`src/rtl/tx_sample_scheduler.sv`:
```
// Round-robin burst arbiter for two I/Q sources onto one serializer path with zero-fill.
// Optional statistics counters are built when TX_SCHED_STATS_EN is defined.
module tx_sample_scheduler #(
    parameter logic [7:0] MAX_UNDERRUN = 8'd16
) (
    input  logic        clk,
    input  logic        rst,
    input  logic        en,
    input  logic [13:0] s0_i,
    input  logic [13:0] s0_q,
    input  logic        s0_valid,
    input  logic        s0_last,
    output logic        s0_ready,
    input  logic [13:0] s1_i,
    input  logic [13:0] s1_q,
    input  logic        s1_valid,
    input  logic        s1_last,
    output logic        s1_ready,
    output logic [13:0] out_i,
    output logic [13:0] out_q,
    output logic        out_valid,
    input  logic        out_ready,
    output logic [1:0]  grant,
    output logic        abort,
    output logic [15:0] underrun_cnt,
    output logic [15:0] burst_cnt
);

    typedef enum logic [1:0] {IDLE, GRANT0, GRANT1} state_t;

    state_t      state, state_next;
    logic        last_grant;
    logic [7:0]  consec;
    logic        hs;
    logic        accept;
    logic        src_valid;
    logic        src_last;
    logic [13:0] src_i;
    logic [13:0] src_q;
    logic        underrun;
    logic        at_limit;
    logic        burst_done;

    assign hs = out_valid && out_ready;

    always_ff @(posedge clk) begin
        if (rst) state <= IDLE;
        else     state <= state_next;
    end

    always_comb begin
        state_next = state;
        src_valid  = 1'b0;
        src_last   = 1'b0;
        src_i      = '0;
        src_q      = '0;
        if (state == GRANT0) begin
            src_valid = s0_valid;
            src_last  = s0_last;
            src_i     = s0_i;
            src_q     = s0_q;
        end else if (state == GRANT1) begin
            src_valid = s1_valid;
            src_last  = s1_last;
            src_i     = s1_i;
            src_q     = s1_q;
        end
        accept     = (state != IDLE) && hs && en;
        underrun   = accept && !src_valid;
        at_limit   = ({1'b0, consec} + 9'd1) == {1'b0, MAX_UNDERRUN};
        burst_done = accept && src_valid && src_last;
        case (state)
            IDLE: begin
                // last_grant=1 means s1 went last, so a tie goes to s0
                if (en && s0_valid && s1_valid) state_next = last_grant ? GRANT0 : GRANT1;
                else if (en && s0_valid)        state_next = GRANT0;
                else if (en && s1_valid)        state_next = GRANT1;
            end
            GRANT0, GRANT1: begin
                if (hs && !en)                   state_next = IDLE;
                else if (burst_done)             state_next = IDLE;
                else if (underrun && at_limit)   state_next = IDLE;
            end
            default: state_next = IDLE;
        endcase
    end

    // Ready is withheld when en is low or in reset so no sample is consumed then
    always_comb begin
        s0_ready = (state == GRANT0) && hs && en && !rst;
        s1_ready = (state == GRANT1) && hs && en && !rst;
        grant    = '0;
        case (state)
            GRANT0:  grant = 2'b01;
            GRANT1:  grant = 2'b10;
            default: grant = 2'b00;
        endcase
    end

    always_ff @(posedge clk) begin
        if (rst) begin
            out_i      <= '0;
            out_q      <= '0;
            out_valid  <= 1'b0;
            abort      <= 1'b0;
            consec     <= '0;
            last_grant <= 1'b1;
        end else begin
            out_valid <= 1'b1;
            abort     <= underrun && at_limit;
            if (hs) begin
                if (accept && src_valid) begin
                    out_i <= src_i;
                    out_q <= src_q;
                end else begin
                    out_i <= '0;
                    out_q <= '0;
                end
            end
            if (state == IDLE)                    consec <= '0;
            else if (hs && !en)                   consec <= '0;
            else if (accept && src_valid)         consec <= '0;
            else if (underrun && at_limit)        consec <= '0;
            else if (underrun)                    consec <= consec + 8'd1;
            if (state == IDLE && state_next == GRANT0) last_grant <= 1'b0;
            if (state == IDLE && state_next == GRANT1) last_grant <= 1'b1;
        end
    end

`ifdef TX_SCHED_STATS_EN
    always_ff @(posedge clk) begin
        if (rst) begin
            underrun_cnt <= '0;
            burst_cnt    <= '0;
        end else begin
            if (underrun && underrun_cnt != 16'hFFFF) underrun_cnt <= underrun_cnt + 16'd1;
            if (burst_done)                           burst_cnt    <= burst_cnt + 16'd1;
        end
    end
`else
    assign underrun_cnt = '0;
    assign burst_cnt    = '0;
`endif

endmodule

```
`config.mk`:
```
export PLATFORM = asap7
export DESIGN_NAME = tx_sample_scheduler
export DESIGN_NICKNAME = d
export VERILOG_FILES = /design/src/rtl/tx_sample_scheduler.sv
export SDC_FILE = /design/constraint.sdc
export NUM_CORES = 1
export LEC_CHECK = 0
export BUFFER_PORTS_ARGS = -buffer_cell BUFx2_ASAP7_75t_R
export CORE_UTILIZATION = 52
export CORNER = BC
export CTS_CLUSTER_DIAMETER = 40
export DETAILED_ROUTE_END_ITERATION = 16
export PLACE_DENSITY = 0.92
export SYNTH_ARGS = -nofsm -noshare
export SYNTH_HDL_FRONTEND = slang
export SYNTH_SLANG_ARGS = --single-unit
```
`constraint.sdc`:
```
# times in ps, capacitances in fF
create_clock -name clk -period 300 [get_ports clk]
set_input_delay 60 -clock clk [delete_from_list [all_inputs] [get_ports clk]]
set_output_delay 60 -clock clk [all_outputs]
set_load 10 [all_outputs]
```
==> flow_summary.yaml, run 1 <==
floorplan:
  fp-row-count: 29
  pin_count: 130
  core_area_um2: 62.6
  die_w_um: 10.1
  dieArea_um2: 101
  fp.dieH_um: 10.1
  initial_core_util_pct: 53.9
timing:
  post-route-period-util_pct: 89.1
  setup_viol: 0
  fmax_mhz: 3740
  clock_skew_ps: 3.03
  drv_slew: 0
  tns_ps: 0
  final-hold-violation-count: 0
  rsz0062_at_grt: "no"
  slew_headroom_pct: 78.0
  tightest_slew_ps: 70.3
  period_needed_ps: 267
final_layout:
  final_cells: 423
  fin_nets: 428
  seq_area_um2: 12.0
  fin_area_um2: 41.5
  multi_input_area_um2: 16.2
  final_core_util_pct: 66.3
  num_antenna_cells: 0
  fillers: 382
  drive_above_1_share_pct: 43.3
  area_delta_synth_final_pct: 23.0
routing:
  first_pass_iters: 4
  ant_nets: 0
  dr_wl_m4_um: 99
  drt-initial-drc-count: 96
  dr_wl_m3_um: 301
  wl_m2_um: 244
  wl_per_cell_um: 1.66
  drc: 0
  top_layer_used: "M5"
  vias: 2600
  vias_per_cell: 6.15
  wl_um: 704
yosys:
  netlist.area_leader.share_pct: 35.5
  ys_ff_latch: 41
  syn_area_per_cell_um2: 0.125
  synthTopCellsByCount: "BUFx2 (45), DFFHQNx1 (41), INVx1 (40)"
  yosysMostFrequentCell: "BUFx2"
  synthFlopType: "DFFHQNx1"
  synth.top_cells.by_area: "DFFHQNx1 (35%), AOI22x1 (12%), OAI22x1 (12%), BUFx2 (9.7%), AND2x2 (8.6%)"
  ys_seq_area_share_pct: 35.5
  ys_warn_count: 1
  synthCells: 270
  synth_top_area_cell: "DFFHQNx1"
  synth_cell_type_count: 24
  syn_area_um2: 33.7
  ys_async_sr_fraction_pct: 0
power_and_ir_drop:
  p_comb_share_pct: 26.4
  irDropWorstVdd_mv: 2.87
  power_density_nw_per_um2: 10200
  p_seq_share_pct: 49.2
  p_int_uw: 276
  power.leakage_uw: 0.0250
  p_sw_share_pct: 34.9
  p_sw_uw: 148
  p_clk_share_pct: 24.5
  totalPowerFinal_uw: 424
cts:
  clk_pin_slew_ps: 26
  clock_latency_ps: 39
  clockRootBuffer: "BUFx2"
  htreeDepth: 2
  cts_setup_buffers: 0
  cts_sinks: 41
  cts_buffers: 5
  cts_tree: "done"
  cts_buffer_depth: 2
  cts_hold_buf: 0
  cts.repair.resized: 0
critical_path:
  crit_type: "flip-flop to primary output"
  path_max_fanout: 17
  critPathArrivalTime_ps: 207
  crit_required_ps: 240
  endpoint_kind: "primary output"
  start_kind: "flip-flop"
grt:
  gr-total-overflow: 0
  grt_pass1_wl_um: 1130
  first_global_vias: 2620
  track_usage_pct: 8.68
  grt_max_degree: 26
placement:
  dpl-instance-area_um2: 40.9
  dp.cells: 415
  io_buffer_count: 97
  hpwl_um: 572
  place.gp.congestion: 0.511
job:
  drv_cap: 0
run_status:
  status: "finished, final reports clean"
min_path:
  hp-class: "primary input to flip-flop"
[flip-flops by register name, summed over array words and instances (netlist names)]
register	flops
abort	1
consec	8
last_grant	1
out_i	14
out_q	14
out_valid	1
state	2
[critical path: stages (launching register included)]
cell and delay [ps]:
DFFHQNx1 51, INVx1 17, AND2x2 43, AND4x1 28
BUFx2 26
[power groups by stage]
stage	registers (uW)	clock network, uW	logic [uW]
finish	209	104	112
global route	209	112	116
CTS	209	106	112
detailed placement	217	0	111
global placement	217	0	111
floorplan	217	0	94.0
[kinds of logic (layout without fill, tap and decap cells)]
group / Yosys count / count (layout) / share of synthesized area, %
AOI/OAI and AO/OA: 68 / 68 / 28.2
and+or+nand+nor: 68 / 68 / 18.5
xor gates and xnor gates: 3 / 3 / 1.43
DFF: 41 / 41 / 35.5
buffers and inverters: 89 / 153 / 16.3
other: 1 / 32 / 0.130
[per-layer routing]
layer / global-route usage, % / up-vias
M5: 4.64 / 0
M6: 0 / 0
M3: 15.8 / 194
M1: - / 1046
M2: 17.4 / 1293
M7: 0 / -
M4: 5.14 / 67
[stage by stage]
step	hold WS (ps)	setup slack [ps]
floorplan	46.1	60.6
global placement	47.3	68.8
detailed placement	47.6	66.6
CTS	36.1	31.0
global route	34.4	25.4
finish	36.9	32.7
[cell usage in the layout, fill, tap and decap left out, drive strengths merged]
master,instances
AND2,34
AND3,8
AND4,9
AND5,1
AO21,2
AOI22,28
BUF,112
DFFHQN,41
INV,41
NAND2,2
NOR2,1
OA21,2
OA211,2
OAI21,6
OAI22,28
OR2,2
OR3,7
OR4,3
OR5,1
TIELO,32
XOR2,3
[cell type report]
cell class | instances | share of cell area, %
Timing Repair Buffer | 105 | 18.9
Multi-Input combinational cell | 139 | 39.1
Clock buffer | 7 | 1.34
Inverter | 40 | 4.22
Tie cell | 32 | 3.37
Clock inverter | 1 | 0.176
Sequential cell | 41 | 28.8
Tap cell | 58 | 4.08
[final timing paths]
path,startpoint,endpoint,slack (ps),cells past startpoint
setup / recovery,state[1]$_SDFF_PP0_,s1_ready,33,4
hold / removal,rst,last_grant$_SDFFE_PP1P_,37,2
setup reg to reg,state[0]$_SDFF_PP0_,state[1]$_SDFF_PP0_,84,5
hold reg to reg,out_q[8]$_SDFFE_PP0P_,out_q[8]$_SDFFE_PP0P_,48,2
(Power assumes the default switching activity.)
==> inputs of run 2 (changes only) <==
--- a/config.mk
+++ b/config.mk
@@ -5,11 +5,13 @@
 export SDC_FILE = /design/constraint.sdc
 export NUM_CORES = 1
 export LEC_CHECK = 0
+export ABC_CLOCK_PERIOD_IN_PS = 300
 export BUFFER_PORTS_ARGS = -buffer_cell BUFx2_ASAP7_75t_R
 export CORE_UTILIZATION = 52
 export CORNER = BC
 export CTS_CLUSTER_DIAMETER = 40
 export DETAILED_ROUTE_END_ITERATION = 16
+export GPL_TIMING_DRIVEN = 0
 export PLACE_DENSITY = 0.92
 export SYNTH_ARGS = -nofsm -noshare
 export SYNTH_HDL_FRONTEND = slang
==> run 2 against run 1 <==
Die area unchanged. Combinational power rose by 11%. Sequential power about the same. Worst setup slack got worse by 5.1 ps. Non-clock buffer count up 41. Clock power is 5% higher. Wire length increased by 4.1%. Final area is 7.1% higher. Worst hold slack improved by 0.82 ps. Largest cell class unchanged. Largest power group unchanged.
==> flow_summary.yaml, run 2 (synthesis results as in run 1) <==
critical_path:
  start_kind: "flip-flop"
  path_cells: "INVx1, AND2x2, BUFx2, AND4x1, BUFx2"
  rr_worst_depth: 7
  crit_path_top_delay_cell: "DFFHQNx1"
  path_max_fanout: 10
  crit_start: "state[0]$_SDFF_PP0_"
  worst_path_most_repeated_cell: "BUFx2"
  critPathArrivalTime_ps: 212
  crit_type: "flip-flop to primary output"
  endpoint: "s0_ready"
  crit_buf_inv: 3
  cp_top_family: "buffers and inverters"
  cp_slowest_stage_delay_ps: 53
  rrSetupSlack_ps: 88
  endpoint_kind: "primary output"
  cp_num_cells: 5
  worstReg2RegEnd: "state[0]$_SDFF_PP0_"
  crit_required_ps: 240
  r2r-start: "state[0]$_SDFF_PP0_"
final_layout:
  fin_area_um2: 44.4
  top_regs: "out_i (14), out_q (14), consec (8)"
  drive_above_1_share_pct: 48.8
  multi_input_area_um2: 16.2
  fin_nets: 469
  seq_area_um2: 12.0
  num_antenna_cells: 0
  layout_commonest_cell: "BUFx2"
  area_delta_synth_final_pct: 31.8
  fillers: 354
  layout_common_cells: "BUFx2 (147), DFFHQNx1 (41), INVx1 (40), AND2x2 (33), TIELOx1 (32)"
placement:
  place.gp.congestion: 0.518
  dpl-instance-area_um2: 43.8
  io_buffer_count: 97
  hpwl_um: 592
grt:
  gr-total-overflow: 0
  track_usage_pct: 8.95
  grt_pass1_wl_um: 1170
  grt_max_degree: 12
  first_global_vias: 2730
min_path:
  hp-class: "primary input to flip-flop"
floorplan:
  pin_count: 130
  die_w_um: 10.1
  fp-row-count: 29
  initial_core_util_pct: 53.9
  fp.dieH_um: 10.1
  core_area_um2: 62.6
  dieArea_um2: 101
cts:
  cts_sinks: 41
  cts_hold_buf: 0
  htreeDepth: 2
  clk_pin_slew_ps: 24
  cts_tree: "done"
  cts.repair.resized: 0
  clockRootBuffer: "BUFx2"
  cts_buffers: 5
  clock_latency_ps: 39
  cts_setup_buffers: 0
  cts_buffer_depth: 2
routing:
  ant_nets: 0
  wl_per_cell_um: 1.59
  wl_um: 733
  vias: 2743
  drt-initial-drc-count: 40
  vias_per_cell: 5.94
  first_pass_iters: 3
  drc: 0
timing:
  tightest_slew_ps: 53.3
  rsz0062_at_grt: "no"
  setup_viol: 0
  tns_ps: 0
  clock_skew_ps: 3.37
  period_needed_ps: 272
  drv_slew: 0
  fmax_mhz: 3670
  post-route-period-util_pct: 90.8
  final-hold-violation-count: 0
  slew_headroom_pct: 83.4
power_and_ir_drop:
  power_density_nw_per_um2: 9930
  power.leakage_uw: 0.0279
  irDropWorstVdd_mv: 2.88
run_status:
  status: "finished, final reports clean"
job:
  drv_cap: 0
## run 2: changes by cell type in the layout (fill, tap and decap cells not counted), sizes merged
cell	before	now
BUF	112	152
INV	41	40
## run 2: layout make-up
cell class | instances | share of cell area, %
buffer | 49 | 8.43
clock buffer | 6 | 1.35
inverter | 40 | 3.94
multi-input combinational | 139 | 36.5
sequential | 41 | 26.9
tap | 58 | 3.81
tie | 32 | 3.15
timing repair buffer | 97 | 15.9
## run 2: stage by stage
stage                     setup slack [ps]  util (%)  std cells  hold slack, ps  power, uW
after CTS                             26.7      71.0        462            37.3        442
after detailed placement              64.6      70.1        456            47.5        340
after floorplan                       60.6         -        301            46.1        311
after global routing                  18.5      71.0        462            36.4        452
final                                 27.6      71.0        462            37.8        441
after global placement                64.1      70.1        456            47.4        339
## run 2: how the worst min path moves through the flow
| stage | depth (start not counted) | slack, ps | start | end |
|---|---|---|---|---|
| CTS | 2 | 37 | rst | last_grant$_SDFFE_PP1P_ |
| global placement | 2 | 47 | consec[5]$_SDFFE_PP0P_ | consec[5]$_SDFFE_PP0P_ |
| floorplan | 2 | 46 | consec[5]$_SDFFE_PP0P_ | consec[5]$_SDFFE_PP0P_ |
| detailed placement | 2 | 48 | out_q[10]$_SDFFE_PP0P_ | out_q[10]$_SDFFE_PP0P_ |
| finish | 2 | 38 | rst | last_grant$_SDFFE_PP1P_ |
| global route | 2 | 36 | rst | last_grant$_SDFFE_PP1P_ |
## run 2: power breakdown
part / switching, uW / leakage (uW) / internal, uW / total, uW
sequential: 2.21 / 0.00672 / 206 / 209
clock: 63.8 / 0.000446 / 45.2 / 109
combinational: 81.7 / 0.0207 / 42.2 / 124
total: 148 / 0.0279 / 294 / 441
## run 2: per-layer routing
layer,up-vias,routed length [um],part of all wire (%),global-route usage (%)
M4,66,100,14,4.78
M6,0,0,0,0
M2,1349,256,35,17.6
M3,202,319,44,16.8
M1,1126,-,-,-
M7,-,0,0,0
M5,0,56,7.6,4.81
==> inputs of run 3 (changes only) <==
==> config.mk (replaced) <==
export PLATFORM = asap7
export DESIGN_NAME = tx_sample_scheduler
export DESIGN_NICKNAME = d
export VERILOG_FILES = /design/src/rtl/tx_sample_scheduler.sv
export SDC_FILE = /design/constraint.sdc
export NUM_CORES = 1
export LEC_CHECK = 0
export ABC_CLOCK_PERIOD_IN_PS = 310
export BUFFER_PORTS_ARGS = -buffer_cell BUFx2_ASAP7_75t_R
export CORE_ASPECT_RATIO = 1.4
export CORE_UTILIZATION = 45
export CORNER = BC
export CTS_CLUSTER_DIAMETER = 40
export DETAILED_ROUTE_END_ITERATION = 16
export GPL_TIMING_DRIVEN = 0
export PLACE_DENSITY = 0.82
export SYNTH_ARGS = -nofsm -noshare
export SYNTH_HDL_FRONTEND = slang
export SYNTH_SLANG_ARGS = --single-unit
==> constraint.sdc (replaced) <==
# times in ps, capacitances in fF
create_clock -name clk -period 310 [get_ports clk]
set_input_delay 62 -clock clk [delete_from_list [all_inputs] [get_ports clk]]
set_output_delay 62 -clock clk [all_outputs]
set_load 10 [all_outputs]
==> run 3 against run 2 <==
Sequential power fell by 3%. Clock skew decreased by 0.24 ps. Register-to-register slack better by 8 ps. Worst hold slack better by 0.64 ps. Combinational power fell by 3%. Die area grew 13%. Wire length is 0.27% higher. Sequential cell count unchanged. Core utilization decreased by 9.4 points. Largest power group unchanged. Highest routed layer unchanged.
==> flow_summary.yaml, run 3 (synthesis results as in run 1) <==
final_layout:
  num_antenna_cells: 0
  drive_above_1_share_pct: 48.9
  top_regs: "out_i (14), out_q (14), consec (8)"
  area_delta_synth_final_pct: 33.0
  layout_commonest_cell: "BUFx2"
  fin_nets: 469
  layout_common_cells: "BUFx2 (148), DFFHQNx1 (41), INVx1 (40), AND2x2 (33), TIELOx1 (32)"
run_status:
  status: "finished, final reports clean"
timing:
  tightest_slew_ps: 53.6
  period_needed_ps: 278
  fmax_mhz: 3590
  clock_skew_ps: 3.13
  hold_ws_ps: 38.4
  post-route-period-util_pct: 89.8
  drv_slew: 0
  final-hold-violation-count: 0
  tns_ps: 0
  setup_viol: 0
  rsz0062_at_grt: "no"
  slew_headroom_pct: 83.2
power_and_ir_drop:
  p_comb_share_pct: 28.7
  irDropWorstVdd_mv: 2.13
  totalPowerFinal_uw: 418
  power_density_nw_per_um2: 9320
  p_sw_share_pct: 34.4
  p_int_uw: 274
  power.leakage_uw: 0.0278
  p_clk_share_pct: 23.0
  p_seq_share_pct: 48.3
  p_sw_uw: 144
placement:
  io_buffer_count: 97
  place.gp.congestion: 0.520
  hpwl_um: 599
cts:
  cts.repair.resized: 0
  cts_buffers: 5
  cts_buffer_depth: 2
  cts_hold_buf: 0
  cts_setup_buffers: 0
  cts_sinks: 41
  clock_latency_ps: 40
  cts_tree: "done"
  clockRootBuffer: "BUFx2"
  clk_pin_slew_ps: 26
  htreeDepth: 2
routing:
  drt-initial-drc-count: 47
  first_pass_iters: 4
  vias: 2750
  ant_nets: 0
  vias_per_cell: 5.74
  drc: 0
  wl_per_cell_um: 1.53
  wl_um: 735
critical_path:
  crit_start: "state[0]$_SDFF_PP0_"
  critPathArrivalTime_ps: 216
  r2r-start: "state[0]$_SDFF_PP0_"
  rr_worst_depth: 7
  start_kind: "flip-flop"
  path_max_fanout: 10
  endpoint_kind: "primary output"
  endpoint: "s0_ready"
  worstReg2RegEnd: "state[1]$_SDFF_PP0_"
  crit_type: "flip-flop to primary output"
  crit_required_ps: 248
  rrSetupSlack_ps: 96
grt:
  grt_max_degree: 12
  first_global_vias: 2801
  gr-total-overflow: 0
  track_usage_pct: 7.94
  grt_pass1_wl_um: 1160
min_path:
  hp-class: "primary input to flip-flop"
floorplan:
  fp.dieH_um: 12.2
  die_w_um: 9.32
  pin_count: 130
  core_area_um2: 72.8
  initial_core_util_pct: 46.3
  dieArea_um2: 114
  fp-row-count: 37
job:
  drv_cap: 0
run 3: worst min path at each step:
stage,depth (start not counted),to,slack [ps],start
finish,2,last_grant$_SDFFE_PP1P_,38,rst
detailed placement,2,out_i[6]$_SDFFE_PP0P_,47,out_i[6]$_SDFFE_PP0P_
global placement,2,consec[5]$_SDFFE_PP0P_,47,consec[5]$_SDFFE_PP0P_
global route,2,last_grant$_SDFFE_PP1P_,36,rst
floorplan,2,consec[5]$_SDFFE_PP0P_,46,consec[5]$_SDFFE_PP0P_
CTS,2,last_grant$_SDFFE_PP1P_,37,rst
run 3: per-layer routing:
metal,routed length [um],GRT usage [%]
M2,231,13.5
M3,338,16.1
M4,77,3.44
M5,87,6.14
M6,0,0
M7,0,0
run 3: metrics by stage:
step	cells	area (um2)	setup WS (ps)	utilization (%)
finish	479	44.9	31.5	61.6
global route	479	44.9	22.5	61.6
CTS	479	44.9	31.9	61.6
detailed placement	472	44.3	70.6	60.8
global placement	472	44.3	70.8	60.8
floorplan	301	35.1	68.6	-
run 3: layout make-up:
type | instances | area (um2)
fillers | 412 | 28.0
multi-input cells | 139 | 16.2
flip-flops and latches | 41 | 12.0
repair buffers | 97 | 7.07
plain buffers | 49 | 3.75
well taps | 74 | 2.16
inverters | 40 | 1.75
tie cells | 32 | 1.40
clock buffers | 7 | 0.554
run 3: critical path: stages, from the launching register on:
cell and delay [ps]:
DFFHQNx1 54, INVx1 15, AND2x2 22, BUFx2 31, AND4x1 26, BUFx2 26
run 3: power by group through the flow:
stage / registers, uW / logic (uW) / clock network [uW]
floorplan: 210 / 90.9 / 0
global placement: 210 / 119 / 0
detailed placement: 210 / 120 / 0
CTS: 202 / 120 / 98.0
global route: 202 / 125 / 103
finish: 202 / 120 / 96.4
